`src/rtl/complementary_dead_time_generator_pkg.sv`:
```
// Shared definitions for the complementary dead-time generator.
//   dt_state_e : per-channel FSM state (3-bit encoding, OFF = 0 so reset is all-zero)
//   CntLoad    : value loaded into the dead-time counter on entry to a DT state
package complementary_dead_time_generator_pkg;

   typedef enum logic [2:0] {
      ST_OFF      = 3'd0,
      ST_DT_TO_HI = 3'd1,
      ST_HI_ON    = 3'd2,
      ST_DT_TO_LO = 3'd3,
      ST_LO_ON    = 3'd4
   } dt_state_e;

   localparam int unsigned CntLoad = 1;

endpackage

```
`src/rtl/dead_time_channel.sv`:
```
// One complementary switch pair: FSM, dead-time counter, shadowed dead-time word
// and registered gate outputs.
//   clk_i, rst_ni      : clock, async active-low reset
//   force_off          : disable or kill; wins over every other transition
//   run                : channel may leave OFF
//   pwm                : registered gate command (1 = high side on)
//   dt_rise, dt_fall   : dead-time words sampled on entry to DT_TO_HI / DT_TO_LO
//   hi, lo, dt_active  : registered outputs decoded from the next state
module dead_time_channel
   import complementary_dead_time_generator_pkg::*;
#(
   parameter int unsigned DeadTimeWidth = 5
) (
   input  logic                     clk_i,
   input  logic                     rst_ni,
   input  logic                     force_off,
   input  logic                     run,
   input  logic                     pwm,
   input  logic [DeadTimeWidth-1:0] dt_rise,
   input  logic [DeadTimeWidth-1:0] dt_fall,
   output logic                     hi,
   output logic                     lo,
   output logic                     dt_active
);

   dt_state_e                state_q, state_d;
   logic [DeadTimeWidth-1:0] cnt_q, cnt_d;
   logic [DeadTimeWidth-1:0] shadow_q, shadow_d;

   // Next-state, counter and shadow logic
   always_comb begin
      state_d  = state_q;
      cnt_d    = cnt_q;
      shadow_d = shadow_q;
      if (force_off) begin
         state_d = ST_OFF;
      end else begin
         case (state_q)
            ST_OFF: begin
               if (run) begin
                  cnt_d = DeadTimeWidth'(CntLoad);
                  if (pwm) begin
                     state_d  = ST_DT_TO_HI;
                     shadow_d = dt_rise;
                  end else begin
                     state_d  = ST_DT_TO_LO;
                     shadow_d = dt_fall;
                  end
               end
            end
            ST_DT_TO_HI: begin
               // Reversal is an abort: the low side never stopped being safe
               if (!pwm)                    state_d = ST_LO_ON;
               else if (cnt_q >= shadow_q)  state_d = ST_HI_ON;
               else                         cnt_d   = cnt_q + DeadTimeWidth'(1);
            end
            ST_DT_TO_LO: begin
               if (pwm)                     state_d = ST_HI_ON;
               else if (cnt_q >= shadow_q)  state_d = ST_LO_ON;
               else                         cnt_d   = cnt_q + DeadTimeWidth'(1);
            end
            ST_HI_ON: begin
               if (!pwm) begin
                  state_d  = ST_DT_TO_LO;
                  cnt_d    = DeadTimeWidth'(CntLoad);
                  shadow_d = dt_fall;
               end
            end
            ST_LO_ON: begin
               if (pwm) begin
                  state_d  = ST_DT_TO_HI;
                  cnt_d    = DeadTimeWidth'(CntLoad);
                  shadow_d = dt_rise;
               end
            end
            default: state_d = ST_OFF;
         endcase
      end
   end

   // State register with outputs decoded from the next state
   always_ff @(posedge clk_i or negedge rst_ni) begin
      if (!rst_ni) begin
         state_q   <= ST_OFF;
         cnt_q     <= '0;
         shadow_q  <= '0;
         hi        <= 1'b0;
         lo        <= 1'b0;
         dt_active <= 1'b0;
      end else begin
         state_q   <= state_d;
         cnt_q     <= cnt_d;
         shadow_q  <= shadow_d;
         hi        <= (state_d == ST_HI_ON);
         lo        <= (state_d == ST_LO_ON);
         dt_active <= (state_d == ST_DT_TO_HI) || (state_d == ST_DT_TO_LO);
      end
   end

endmodule

```
`src/rtl/complementary_dead_time_generator.sv`:
```
// Multi-channel complementary gate driver with programmable dead time and a
// sticky fault kill.
//   clk_i, rst_ni          : clock, async active-low reset
//   enable_i               : modulator enable (0 forces all channels OFF)
//   kill_i                 : fault kill; sets fault_o and forces all channels OFF
//   pwm_i                  : per-channel gate command
//   dt_rise_i, dt_fall_i   : both-low cycles before high-side / low-side turn-on
//   hi_o, lo_o             : gate drives
//   dt_active_o            : channel is in a dead interval
//   fault_o                : sticky kill flag, cleared by disabling without kill
module complementary_dead_time_generator
   import complementary_dead_time_generator_pkg::*;
#(
   parameter int unsigned NumChannels   = 2,
   parameter int unsigned DeadTimeWidth = 5
) (
   input  logic                     clk_i,
   input  logic                     rst_ni,
   input  logic                     enable_i,
   input  logic                     kill_i,
   input  logic [NumChannels-1:0]   pwm_i,
   input  logic [DeadTimeWidth-1:0] dt_rise_i,
   input  logic [DeadTimeWidth-1:0] dt_fall_i,
   output logic [NumChannels-1:0]   hi_o,
   output logic [NumChannels-1:0]   lo_o,
   output logic [NumChannels-1:0]   dt_active_o,
   output logic                     fault_o
);

   logic [NumChannels-1:0] pwm_q;
   logic                   pwm_vld_q;
   logic                   fault_q;
   logic                   force_off;
   logic                   run;

   // pwm_vld_q holds channels in OFF until pwm_q carries a real sample
   always_ff @(posedge clk_i or negedge rst_ni) begin
      if (!rst_ni) begin
         pwm_q     <= '0;
         pwm_vld_q <= 1'b0;
      end else begin
         pwm_q     <= pwm_i;
         pwm_vld_q <= 1'b1;
      end
   end

   // Sticky fault: only a disabled, kill-free edge clears it
   always_ff @(posedge clk_i or negedge rst_ni) begin
      if (!rst_ni)        fault_q <= 1'b0;
      else if (kill_i)    fault_q <= 1'b1;
      else if (!enable_i) fault_q <= 1'b0;
   end

   assign fault_o   = fault_q;
   assign force_off = !enable_i || kill_i;
   assign run       = enable_i && !fault_q && pwm_vld_q;

   for (genvar c = 0; c < NumChannels; c++) begin : g_ch
      dead_time_channel #(
         .DeadTimeWidth (DeadTimeWidth)
      ) u_ch (
         .clk_i     (clk_i),
         .rst_ni    (rst_ni),
         .force_off (force_off),
         .run       (run),
         .pwm       (pwm_q[c]),
         .dt_rise   (dt_rise_i),
         .dt_fall   (dt_fall_i),
         .hi        (hi_o[c]),
         .lo        (lo_o[c]),
         .dt_active (dt_active_o[c])
      );
   end

endmodule

```
`config.mk`:
```
export PLATFORM = ihp-sg13g2
export DESIGN_NAME = complementary_dead_time_generator
export DESIGN_NICKNAME = d
export VERILOG_FILES = /design/src/rtl/complementary_dead_time_generator_pkg.sv /design/src/rtl/dead_time_channel.sv /design/src/rtl/complementary_dead_time_generator.sv
export SDC_FILE = /design/constraint.sdc
export NUM_CORES = 1
export LEC_CHECK = 0
export CORE_ASPECT_RATIO = 0.6
export CORE_MARGIN = 24
export CORE_UTILIZATION = 45
export DETAILED_ROUTE_END_ITERATION = 10
export DONT_BUFFER_PORTS = 1
export HOLD_SLACK_MARGIN = 0.12
export PLACE_DENSITY = 0.7
export SYNTH_ARGS = -nofsm -noshare
export SYNTH_HDL_FRONTEND = slang
export SYNTH_SLANG_ARGS = --single-unit
export TNS_END_PERCENT = 10
```
`constraint.sdc`:
```
create_clock -name clk_i -period 2.1 [get_ports clk_i]
set_input_delay 0.525 -clock clk_i [delete_from_list [all_inputs] [get_ports clk_i]]
set_output_delay 0.525 -clock clk_i [all_outputs]
set_load 0.1 [all_outputs]
```
* After elaboration in Yosys (flattened, before gate mapping) *
Index checks and enable logic that the tools add are counted.

cells by class
  add/sub/neg operators = 2
  $lt $le $gt $ge = 2
  eq/ne operators = 27
  mux-type cells = 45
  bitwise gates (word level) = 1
  reduce and logical (&&, ||, !) cells = 17

operator list
  operator                                                                number
  5-bit 2-to-1 mux                                                        19
  5-bit one-hot mux with 5 select lines                                   2
  3-bit 2-to-1 mux                                                        16
  3-bit one-hot mux with 5 select lines                                   2
  5-bit one-hot mux with 3 select lines                                   2
  3-bit by 2-bit equality test with 1-bit output (second input constant)  8
  2-bit != test (second input constant)                                   9
  7-bit AND reduction                                                     2
  3-bit by 1-bit equality test with 1-bit output (second input constant)  4
  3-bit equality test (second input constant)                             4
  5-bit by 1-bit adder with 5-bit output (second input constant)          2
  5-bit >= comparator                                                     2
  5-bit AND reduction                                                     2
  5-bit nonzero test                                                      2
  3-bit logical NOT                                                       2
  3-bit nonzero test                                                      2
  2-bit 2-to-1 mux                                                        2
  2-bit by 1-bit != test with 1-bit output (second input constant)        2
  1-bit logical OR                                                        3
  1-bit logical AND                                                       2
  1-bit logical NOT                                                       2
  1-bit 2-to-1 mux                                                        2
  1-bit inverter                                                          1

word-level totals
  flip-flop bits (word level) = 36
  input bits = 16
  output and inout port bits = 7
  logic and storage cells = 109

* Logic depth before layout (Yosys ltp) *
Gate-level depths: netlist (run 1).

  depth in word-level cells = 8
  depth in mapped cells = 7
  depth with buffers taken out = 6

* Hierarchy *
From an unflattened synthesis (run 1), not the netlist that was laid out.

unflattened totals
  cells, all modules = 207
  area, all modules = 3396.5 sq um

modules (own cells, without submodules)
  module                             times used  cells an instance  area an instance (sq um)  seq. area each (sq um)
  dead_time_channel at g_ch[1].u_ch  1           97                 1616.6                    685.8
  dead_time_channel at g_ch[0].u_ch  1           101                1534.9                    685.8
  complementary_dead_time_generator  1           9                  244.9                     196.0

* Worst setup path before layout (run 1) *
Ideal clock, no wire load.

  path type = input to register
  from = input port enable_i
  to = register g_ch[1].u_ch.cnt_q[2]
  library setup time = 128 ps
  data arrival time = 1337 ps
  data required time = 1972 ps
  path slack = 635 ps
  stages on the path = 6
  buffers on the path = 0
  path through = nor2b_2 > nand3_1 > nor4_1 > nor3_1 > or2_1 > a22oi_1

on the way
  cells in the longest elaborated chain, start to end = 4

ends and longest elaborated chain
  item                                                              RTL line                                                                          text
  start: declaration                                                complementary_dead_time_generator.sv:19                                           input logic enable_i,
  1-bit logical AND / 1-bit logical NOT (equally long branches)     complementary_dead_time_generator.sv:56, complementary_dead_time_generator.sv:55
  1-bit logical AND / 1-bit logical OR (equally long branches)      complementary_dead_time_generator.sv:56, complementary_dead_time_generator.sv:55
  2-bit != test (no line) / 1-bit inverter (equally long branches)  -
  7-bit AND reduction (no line) (*)                                 -
  end signal: assignment                                            dead_time_channel.sv:92                                                           cnt_q <= cnt_d;
  end: declaration                                                  dead_time_channel.sv:27                                                           logic [DeadTimeWidth-1:0] cnt_q, cnt_d;

Every way passes the cells marked *; elsewhere a longest branch is shown, timed or not.
A chain may end at the register's enable or synchronous reset.

* Worst setup path after layout (run 1) *
Ends and elaborated chain as after synthesis.

==> out/qor.log, run 1 <==
INFO  outcome        run_status=finished, final reports clean
INFO  clock_network  cts_htree_levels=3
INFO  route          detailed_router_iteration_count_before_antenna_repair=4
INFO  route          wl_metal3=3.44mm
INFO  route          finalWirelength=6.26mm
INFO  clock_network  cts.sink_count=32
INFO  critical_path  cp-startpoint=enable_i
INFO  logic_synthesis synth_cell_types=28
INFO  power          irDropWorstVdd=0.00227V
INFO  clock_network  cts_hold_buf=0
INFO  floorplanning  initial_core_util=47.6%
INFO  timing         fin_crit_sh=69.1%
INFO  logic_synthesis syn_area=3450squm
INFO  floorplanning  placementRows=17
INFO  floorplanning  boundaryPins=23
INFO  final_layout   areaGrowthSynthToFinish=2.21%
INFO  global_route   antenna_violations_before_repair=0
INFO  critical_path  r2r_cells=6
INFO  logic_synthesis postSynthAreaPerCell=16.1squm
INFO  timing         final_hold_violations=0
INFO  logic_synthesis ys_seq_area_share=45.4%
INFO  clock_network  cts_root_buf=sg13g2_buf_4
INFO  critical_path  reg2reg_to=g_ch[0].u_ch.cnt_q[3]
INFO  route          detailed_routed_wire_length_on_metal4=107um
INFO  timing         pins_over_their_fanout_limit=0
INFO  floorplanning  tapCellCount=0
INFO  logic_synthesis ys_ff_latch=32
INFO  route          wirelength_metal2=2.71mm
INFO  timing         maxSlewViolCount=0
INFO  floorplanning  design.die.area=18,700squm
INFO  logic_synthesis synthCells=215
INFO  clock_network  post-cts-setup-buffers=0
INFO  route          drt-initial-drc-count=100
INFO  global_route   global_route_wire_length_before_repair=10.2mm
INFO  logic_synthesis synthesis.yosys.warnings=1
INFO  placed_design  dp_hpwl=4.69mm
INFO  critical_path  start_kind=input pin
INFO  critical_path  worst-path-max-fanout=6
INFO  hold_path      hold_end=g_ch[0].u_ch.shadow_q[0]
INFO  logic_synthesis yosys_most_used_dff=sg13g2_dfrbpq_1
INFO  critical_path  worst-setup-path-type=input pin to register
INFO  critical_path  critPathCaptureType=register
INFO  clock_network  cts_max_path_buffers=2
INFO  hold_path      hold_depth=1
INFO  timing         setup_viol_count_final=0
INFO  timing         max_slew.worst_pin.slew=0.475ns
INFO  timing         finClkSkew=0.00773ns
INFO  hold_path      min-delay-start=g_ch[0].u_ch.shadow_q[0]
INFO  critical_path  critical_path_required=2.19ns
INFO  critical_path  reg2reg_from=g_ch[0].u_ch.cnt_q[2]
INFO  critical_path  arrival_time_of_data_at_the_critical_path_endpoint=1.55ns
INFO  route          drt.antenna.violating_nets=0
INFO  power          power.density_cell_area=458nW/um^2
INFO  final_layout   final_layout_size_suffix_gt1_share=5.88%
INFO  clock_network  clk_pin_slew_worst_paths=0.04ns
INFO  route          num_vias=1,530
INFO  route          wl_per_cell=28.3um
INFO  floorplanning  floorplan.core_area=7250squm
INFO  run            max_cap_violations=0
INFO  timing         final.min_clock_period=1.45ns
INFO  clock_network  cts_tree=built
INFO  clock_network  clock_latency=0.22ns
INFO  final_layout   antenna-diode-count=0
INFO  global_route   grt_pass1_vias=1,612
INFO  floorplanning  die_width=161um
INFO  logic_synthesis synth.net_count=231
INFO  timing         fin_tns_setup=0ns
INFO  power          cellLeakagePower=249nW
INFO  timing         max_clock_freq=0.689GHz
INFO  global_route   global_route.overflow_total=0
INFO  route          route.detailed.drc=0
INFO  timing         setup_repair_after_global_routing_missed_its_margin=no
INFO  clock_network  cts_inserted_buffers=9
INFO  route          via_density_per_instance=6.92
INFO  global_route   grt_start_max_net_pins=33
INFO  clock_network  cts-resized-gates=0
INFO  timing         final.hold.worst_slack=0.320ns
INFO  placed_design  gp_congestion=0.516
INFO  global_route   grt_use_total=4.79%
INFO  route          topRoutingLayerUsed=Metal4
INFO  placed_design  port-buffer-count=0
INFO  critical_path  rrSetupSlack=0.66ns
INFO  final_layout   layout.nets=239
INFO  timing         relSlewSlack=81.1%
INFO  hold_path      holdCritPathClass=register to register
INFO  floorplanning  die_y_extent=116um
routing by layer:
layer	track usage [%]	vias up
Metal1	-	793
Metal2	9.66	707
Metal3	9.45	30
Metal4	0	0
Metal5	0	-
final cells by class:
class	count	area, sq um
tie cells	1	7.26
multi-input cells	159	1700
flip-flops and latches	32	1570
fillers	416	3720
inverters	12	65.3
clock buffers	9	131
repair buffers	8	58.1
cells in the mapped netlist, drive strengths merged (7+ instances only):
cell / count / area, sq um
a21oi: 13 / 123
buf: 11 / 112
dfrbpq: 32 / 1570
inv: 12 / 65.3
mux2: 19 / 345
nand2: 12 / 87.1
nand2b: 18 / 163
nand3: 7 / 63.5
nand3b: 8 / 102
nor2: 17 / 123
nor2b: 8 / 79.8
nor3: 7 / 63.5
o21ai: 19 / 172
kinds of logic after synthesis:
group                     count (synthesis)  share of synthesized area (%)
and+or+nand+nor                          92                           24.6
AOI/OAI and AO/OA                        46                           13.8
DFF                                      32                           45.4
buffers and inverters                    23                           5.15
muxes                                    19                           9.98
xor gates and xnor gates                  2                          0.841
other                                     1                          0.210
state kept, by name (all words and copies together), names as in the netlist:
signal and flops:
g_ch.u_ch.cnt_q 10, g_ch.u_ch.shadow_q 10, g_ch.u_ch.dt_active 2, g_ch.u_ch.hi 2, g_ch.u_ch.lo 2, g_ch.u_ch.state_q 2, pwm_q 2, fault_o 1
pwm_vld_q 1
placed cells by master, fill, tap and decap left out, drive strengths merged, types with 5 or more instances in the layout:
| cell | Yosys | layout |
|---|---|---|
| a21oi | 13 | 13 |
| a221oi | 6 | 6 |
| a22oi | 5 | 5 |
| buf | 11 | 17 |
| dfrbpq | 32 | 32 |
| inv | 12 | 12 |
| mux2 | 19 | 19 |
| nand2 | 12 | 12 |
| nand2b | 18 | 18 |
| nand3 | 7 | 7 |
| nand3b | 8 | 8 |
| nor2 | 17 | 17 |
| nor2b | 8 | 8 |
| nor3 | 7 | 7 |
| o21ai | 19 | 19 |
critical path, stage by stage:
cell and delay [ns]:
sg13g2_nor2b_2 0.15, sg13g2_nand3_1 0.21, sg13g2_nor4_1 0.30, sg13g2_nor3_1 0.16, sg13g2_or2_1 0.13, sg13g2_a22oi_1 0.07
how the worst max path moves through the flow:
stage / endpoint / slack, ns / cells past startpoint
floorplan: g_ch[1].u_ch.cnt_q[2] / 0.63 / 6
global placement: g_ch[1].u_ch.cnt_q[2] / 0.50 / 6
detailed placement: g_ch[1].u_ch.cnt_q[2] / 0.44 / 6
CTS: g_ch[1].u_ch.cnt_q[2] / 0.67 / 6
global route: g_ch[1].u_ch.cnt_q[2] / 0.56 / 6
finish: g_ch[1].u_ch.cnt_q[2] / 0.65 / 6
power breakdown:
group	switching, W	internal [W]
logic	0.000162	0.000131
clock network	0.000147	0.000156
registers	0.0000588	0.000959
total	0.000368	0.00125
stage by stage:
| step | util, % | cell area [sq um] | cells | total power, W | setup WS [ns] |
|---|---|---|---|---|---|
| final | 48.7 | 3530 | 221 | 0.00162 | 0.648 |
| after global routing | 48.7 | 3530 | 221 | 0.00169 | 0.564 |
| after CTS | 48.7 | 3530 | 221 | 0.00162 | 0.673 |
| after detailed placement | 46.9 | 3400 | 212 | 0.00131 | 0.440 |
| after global placement | 46.9 | 3400 | 212 | 0.00130 | 0.497 |
| after floorplan | - | 3450 | 215 | 0.00124 | 0.635 |
(Power assumes the default switching activity.)
==> inputs of run 2 (changes only) <==
clock period = 1.38 ns   (was 2.1 ns; I/O delays follow)
==> run 2 against run 1 <==
Setup slack got worse by 0.55 ns. Final area increased by 6.7%. Utilization increased by 3.3 points. Critical endpoint is now g_ch[0].u_ch.cnt_q[0]. Wire length increased by 7.9%. Register-to-register slack got worse by 0.57 ns. Critical path type is now register to register. Critical path depth unchanged. Clock skew about the same. Largest power group unchanged. Largest cell class unchanged.
==> out/qor.log, run 2 (synthesis results as in run 1) <==
INFO  outcome        run_status=finished, final reports clean [unchanged]
INFO  final_layout   layoutNonFillerInstCount=246 [was 221]
INFO  run            max_cap_violations=0 [unchanged]
INFO  placed_design  placed_cells=226 [was 212]
INFO  final_layout   layout_commonest_cell=sg13g2_dfrbpq_1 [unchanged]
INFO  critical_path  critPathTopFamily=simple AND/OR/NAND/NOR gates [unchanged]
INFO  power          share_clk_of_total_power=20.6% [was 18.8%]
INFO  clock_network  cts_tree=built [unchanged]
INFO  route          route.detailed.drc=0 [unchanged]
INFO  critical_path  critical_path_required=1.49ns [was 2.19 ns]
INFO  floorplanning  floorplan.core_area=7250squm [unchanged]
INFO  floorplanning  initial_core_util=47.6% [unchanged]
INFO  timing         final.min_clock_period=1.29ns
INFO  power          cellLeakagePower=235nW [was 249 nW]
INFO  route          detailed_router_iteration_count_before_antenna_repair=4 [unchanged]
INFO  placed_design  worst_setup_slack_post_dpl=0.0283ns [was 0.440 ns]
INFO  critical_path  arrival_time_of_data_at_the_critical_path_endpoint=1.40ns [was 1.55 ns]
INFO  floorplanning  design.die.area=18,700squm [unchanged]
INFO  clock_network  cts_max_path_buffers=2 [unchanged]
INFO  critical_path  critical_path.n_buffers_inverters=0 [unchanged]
INFO  final_layout   most-common-layout-cells=sg13g2_dfrbpq_1 (31), sg13g2_buf_1 (26), sg13g2_o21ai_1 (19), sg13g2_mux2_1 (19), sg13g2_nand2b_1 (18) [was sg13g2_dfrbpq_1 (32), sg13g2_o21ai_1 (19), sg13g2_mux2_1 (19)]
INFO  critical_path  worst_path_most_repeated_cell=sg13g2_nand2b_1
INFO  timing         final.hold.worst_slack=0.216ns [was 0.320 ns]
INFO  critical_path  start_kind=register [was input pin]
INFO  floorplanning  die_y_extent=116um [unchanged]
INFO  final_layout   layout.nets=257 [was 239]
INFO  clock_network  cts_htree_levels=3 [unchanged]
INFO  route          drt.antenna.violating_nets=0 [unchanged]
INFO  timing         final_hold_violations=0 [unchanged]
INFO  clock_network  cts_root_buf=sg13g2_buf_4 [unchanged]
INFO  route          via_density_per_instance=6.44 [was 6.92]
INFO  timing         setup_viol_count_final=0 [unchanged]
INFO  timing         max_slew.worst_pin.slew=0.497ns [was 0.475 ns]
INFO  final_layout   final_layout_size_suffix_gt1_share=8.54% [was 5.88%]
INFO  timing         fin_crit_sh=93.2%
INFO  floorplanning  boundaryPins=23 [unchanged]
INFO  floorplanning  placementRows=17 [unchanged]
INFO  global_route   grt_use_total=5.15% [was 4.79%]
INFO  placed_design  port-buffer-count=0 [unchanged]
INFO  global_route   grt_pass1_vias=1,690 [was 1,612]
INFO  route          wl_per_cell=27.5um [was 28.3 um]
INFO  final_layout   areaGrowthSynthToFinish=9.09% [was 2.21%]
INFO  clock_network  cts_inserted_buffers=9 [unchanged]
INFO  timing         max_clock_freq=0.777GHz
INFO  critical_path  critical-path-max-stage-delay=0.26ns [was 0.30 ns]
INFO  floorplanning  tapCellCount=0 [unchanged]
INFO  power          netSwitchingPower=0.000587W [was 0.000368 W]
INFO  route          finalWirelength=6.75mm [was 6.26 mm]
INFO  timing         maxSlewViolCount=0 [unchanged]
INFO  critical_path  timing.critical_path.slowest_stage_cell=sg13g2_a221oi_1 [was sg13g2_nor4_1]
INFO  final_layout   biggest_registers_after_layout=g_ch.u_ch.cnt_q x10, g_ch.u_ch.shadow_q x10 [unchanged]
INFO  final_layout   fill_cells=418 [was 416]
INFO  timing         relSlewSlack=80.2% [was 81.1%]
INFO  timing         final_critical_path_setup_slack=0.0938ns [was 0.648 ns]
INFO  critical_path  cp_cell_sequence=nand2b_1, nand3b_1, a221oi_1, or3_1, nand2b_1, mux2_1 [was nor2b_2, nand3_1, nor4_1, nor3_1, or2_1, a22oi_1]
INFO  floorplanning  die_width=161um [unchanged]
INFO  power          irDropWorstVdd=0.00424V [was 0.00227 V]
INFO  power          power.density_cell_area=682nW/um^2 [was 458 nW/um^2]
INFO  clock_network  clk_pin_slew_worst_paths=0.04ns [about the same]
INFO  critical_path  critPathCaptureType=register [unchanged]
INFO  power          power.switching_fraction=22.8% [about the same]
INFO  critical_path  worst-setup-path-type=register to register [was input pin to register]
INFO  clock_network  cts.sink_count=32 [unchanged]
INFO  placed_design  gp_congestion=0.511 [was 0.516]
INFO  timing         pins_over_their_fanout_limit=0 [unchanged]
INFO  power          internal_power=0.00198W [was 0.00125 W]
INFO  placed_design  dp_hpwl=5.13mm [was 4.69 mm]
INFO  power          fin_total_pwr=0.00257W [was 0.00162 W]
INFO  route          num_vias=1,584 [was 1,530]
INFO  global_route   grt_start_max_net_pins=33 [unchanged]
INFO  power          power.combinational.fraction=19.3% [was 18.2%]
INFO  global_route   global_route_wire_length_before_repair=10.7mm [was 10.2 mm]
INFO  route          drt-initial-drc-count=110 [was 100]
INFO  global_route   antenna_violations_before_repair=0 [unchanged]
INFO  timing         finClkSkew=0.00813ns [was 0.00773 ns]
INFO  power          seqPwrFrac=60.1% [was 63.0%]
INFO  final_layout   layout.core_utilization=52.0% [was 48.7%]
INFO  final_layout   antenna-diode-count=0 [unchanged]
INFO  clock_network  clock_latency=0.23ns [was 0.22 ns]
INFO  hold_path      holdCritPathClass=input pin to async pin [was register to register]
INFO  critical_path  worst-path-max-fanout=4 [was 6]
INFO  global_route   global_route.overflow_total=0 [unchanged]
-- run 2: changes by cell type in the layout (fill, tap and decap cells not counted), sizes merged --
cell and change:
buf +23, dlygate4sd3 +2
-- run 2: area by class of cell --
cell class                 instances  area [sq um]  share of cell area, %
timing repair buffer              26           221                   5.88
multi-input combinational        159          1720                   45.7
tie                                1          7.26                  0.193
clock buffer                      16           181                   4.82
sequential                        32          1570                   41.7
inverter                          12          65.3                   1.73
-- run 2: path summary, 6_finish.rpt --
check | to | slack [ns] | depth (start not counted) | start
max | g_ch[0].u_ch.cnt_q[0] | 0.09 | 6 | g_ch[0].u_ch.cnt_q[4]
min | g_ch[1].u_ch.cnt_q[1] | 0.22 | 0 | rst_ni
max reg2reg | g_ch[0].u_ch.cnt_q[0] | 0.09 | 6 | g_ch[0].u_ch.cnt_q[4]
min reg2reg | g_ch[1].u_ch.shadow_q[0] | 0.32 | 1 | g_ch[1].u_ch.shadow_q[0]
max in group asynchronous | g_ch[1].u_ch.hi | 1.13 | 0 | rst_ni
min in group clk_i | fault_o | 0.22 | 1 | kill_i
-- run 2: repair_timing --
item / in CTS / in global routing
hold buffers: 0 / 2
resized for setup: 0 / 3
hold endpoints to repair: 0 / 2
endpoints found under the setup margin: 0 / 8
setup buffers: 0 / 2
-- run 2: routing by layer --
layer	global-route usage, %	wire length [um]	vias up
Metal4	0	171	2
Metal3	10.1	3720	42
Metal2	10.5	2860	701
Metal1	-	-	839
Metal5	0	7	-
-- run 2: power by group through the flow --
stage                     clock, W  combinational [W]  sequential (W)
after floorplan                  0           0.000356         0.00154
after detailed placement         0           0.000468         0.00156
final                     0.000529           0.000496         0.00154
after global placement           0           0.000451         0.00155
after CTS                 0.000543           0.000469         0.00154
after global routing      0.000595           0.000549         0.00156
-- run 2: through the flow --
step / TNS, ns / instance area [sq um]
final: 0 / 3770
after global routing: -0.0426 / 3770
after CTS: 0 / 3690
after detailed placement: 0 / 3510
after global placement: 0 / 3510
after floorplan: 0 / 3450
-- run 2: worst register-to-register path, stage by stage (launching register included) --
cell and delay [ns]:
sg13g2_dfrbpq_1 0.22, sg13g2_nand2b_1 0.13, sg13g2_nand3b_1 0.09, sg13g2_a221oi_1 0.26, sg13g2_or3_1 0.18, sg13g2_nand2b_1 0.14
sg13g2_mux2_1 0.15
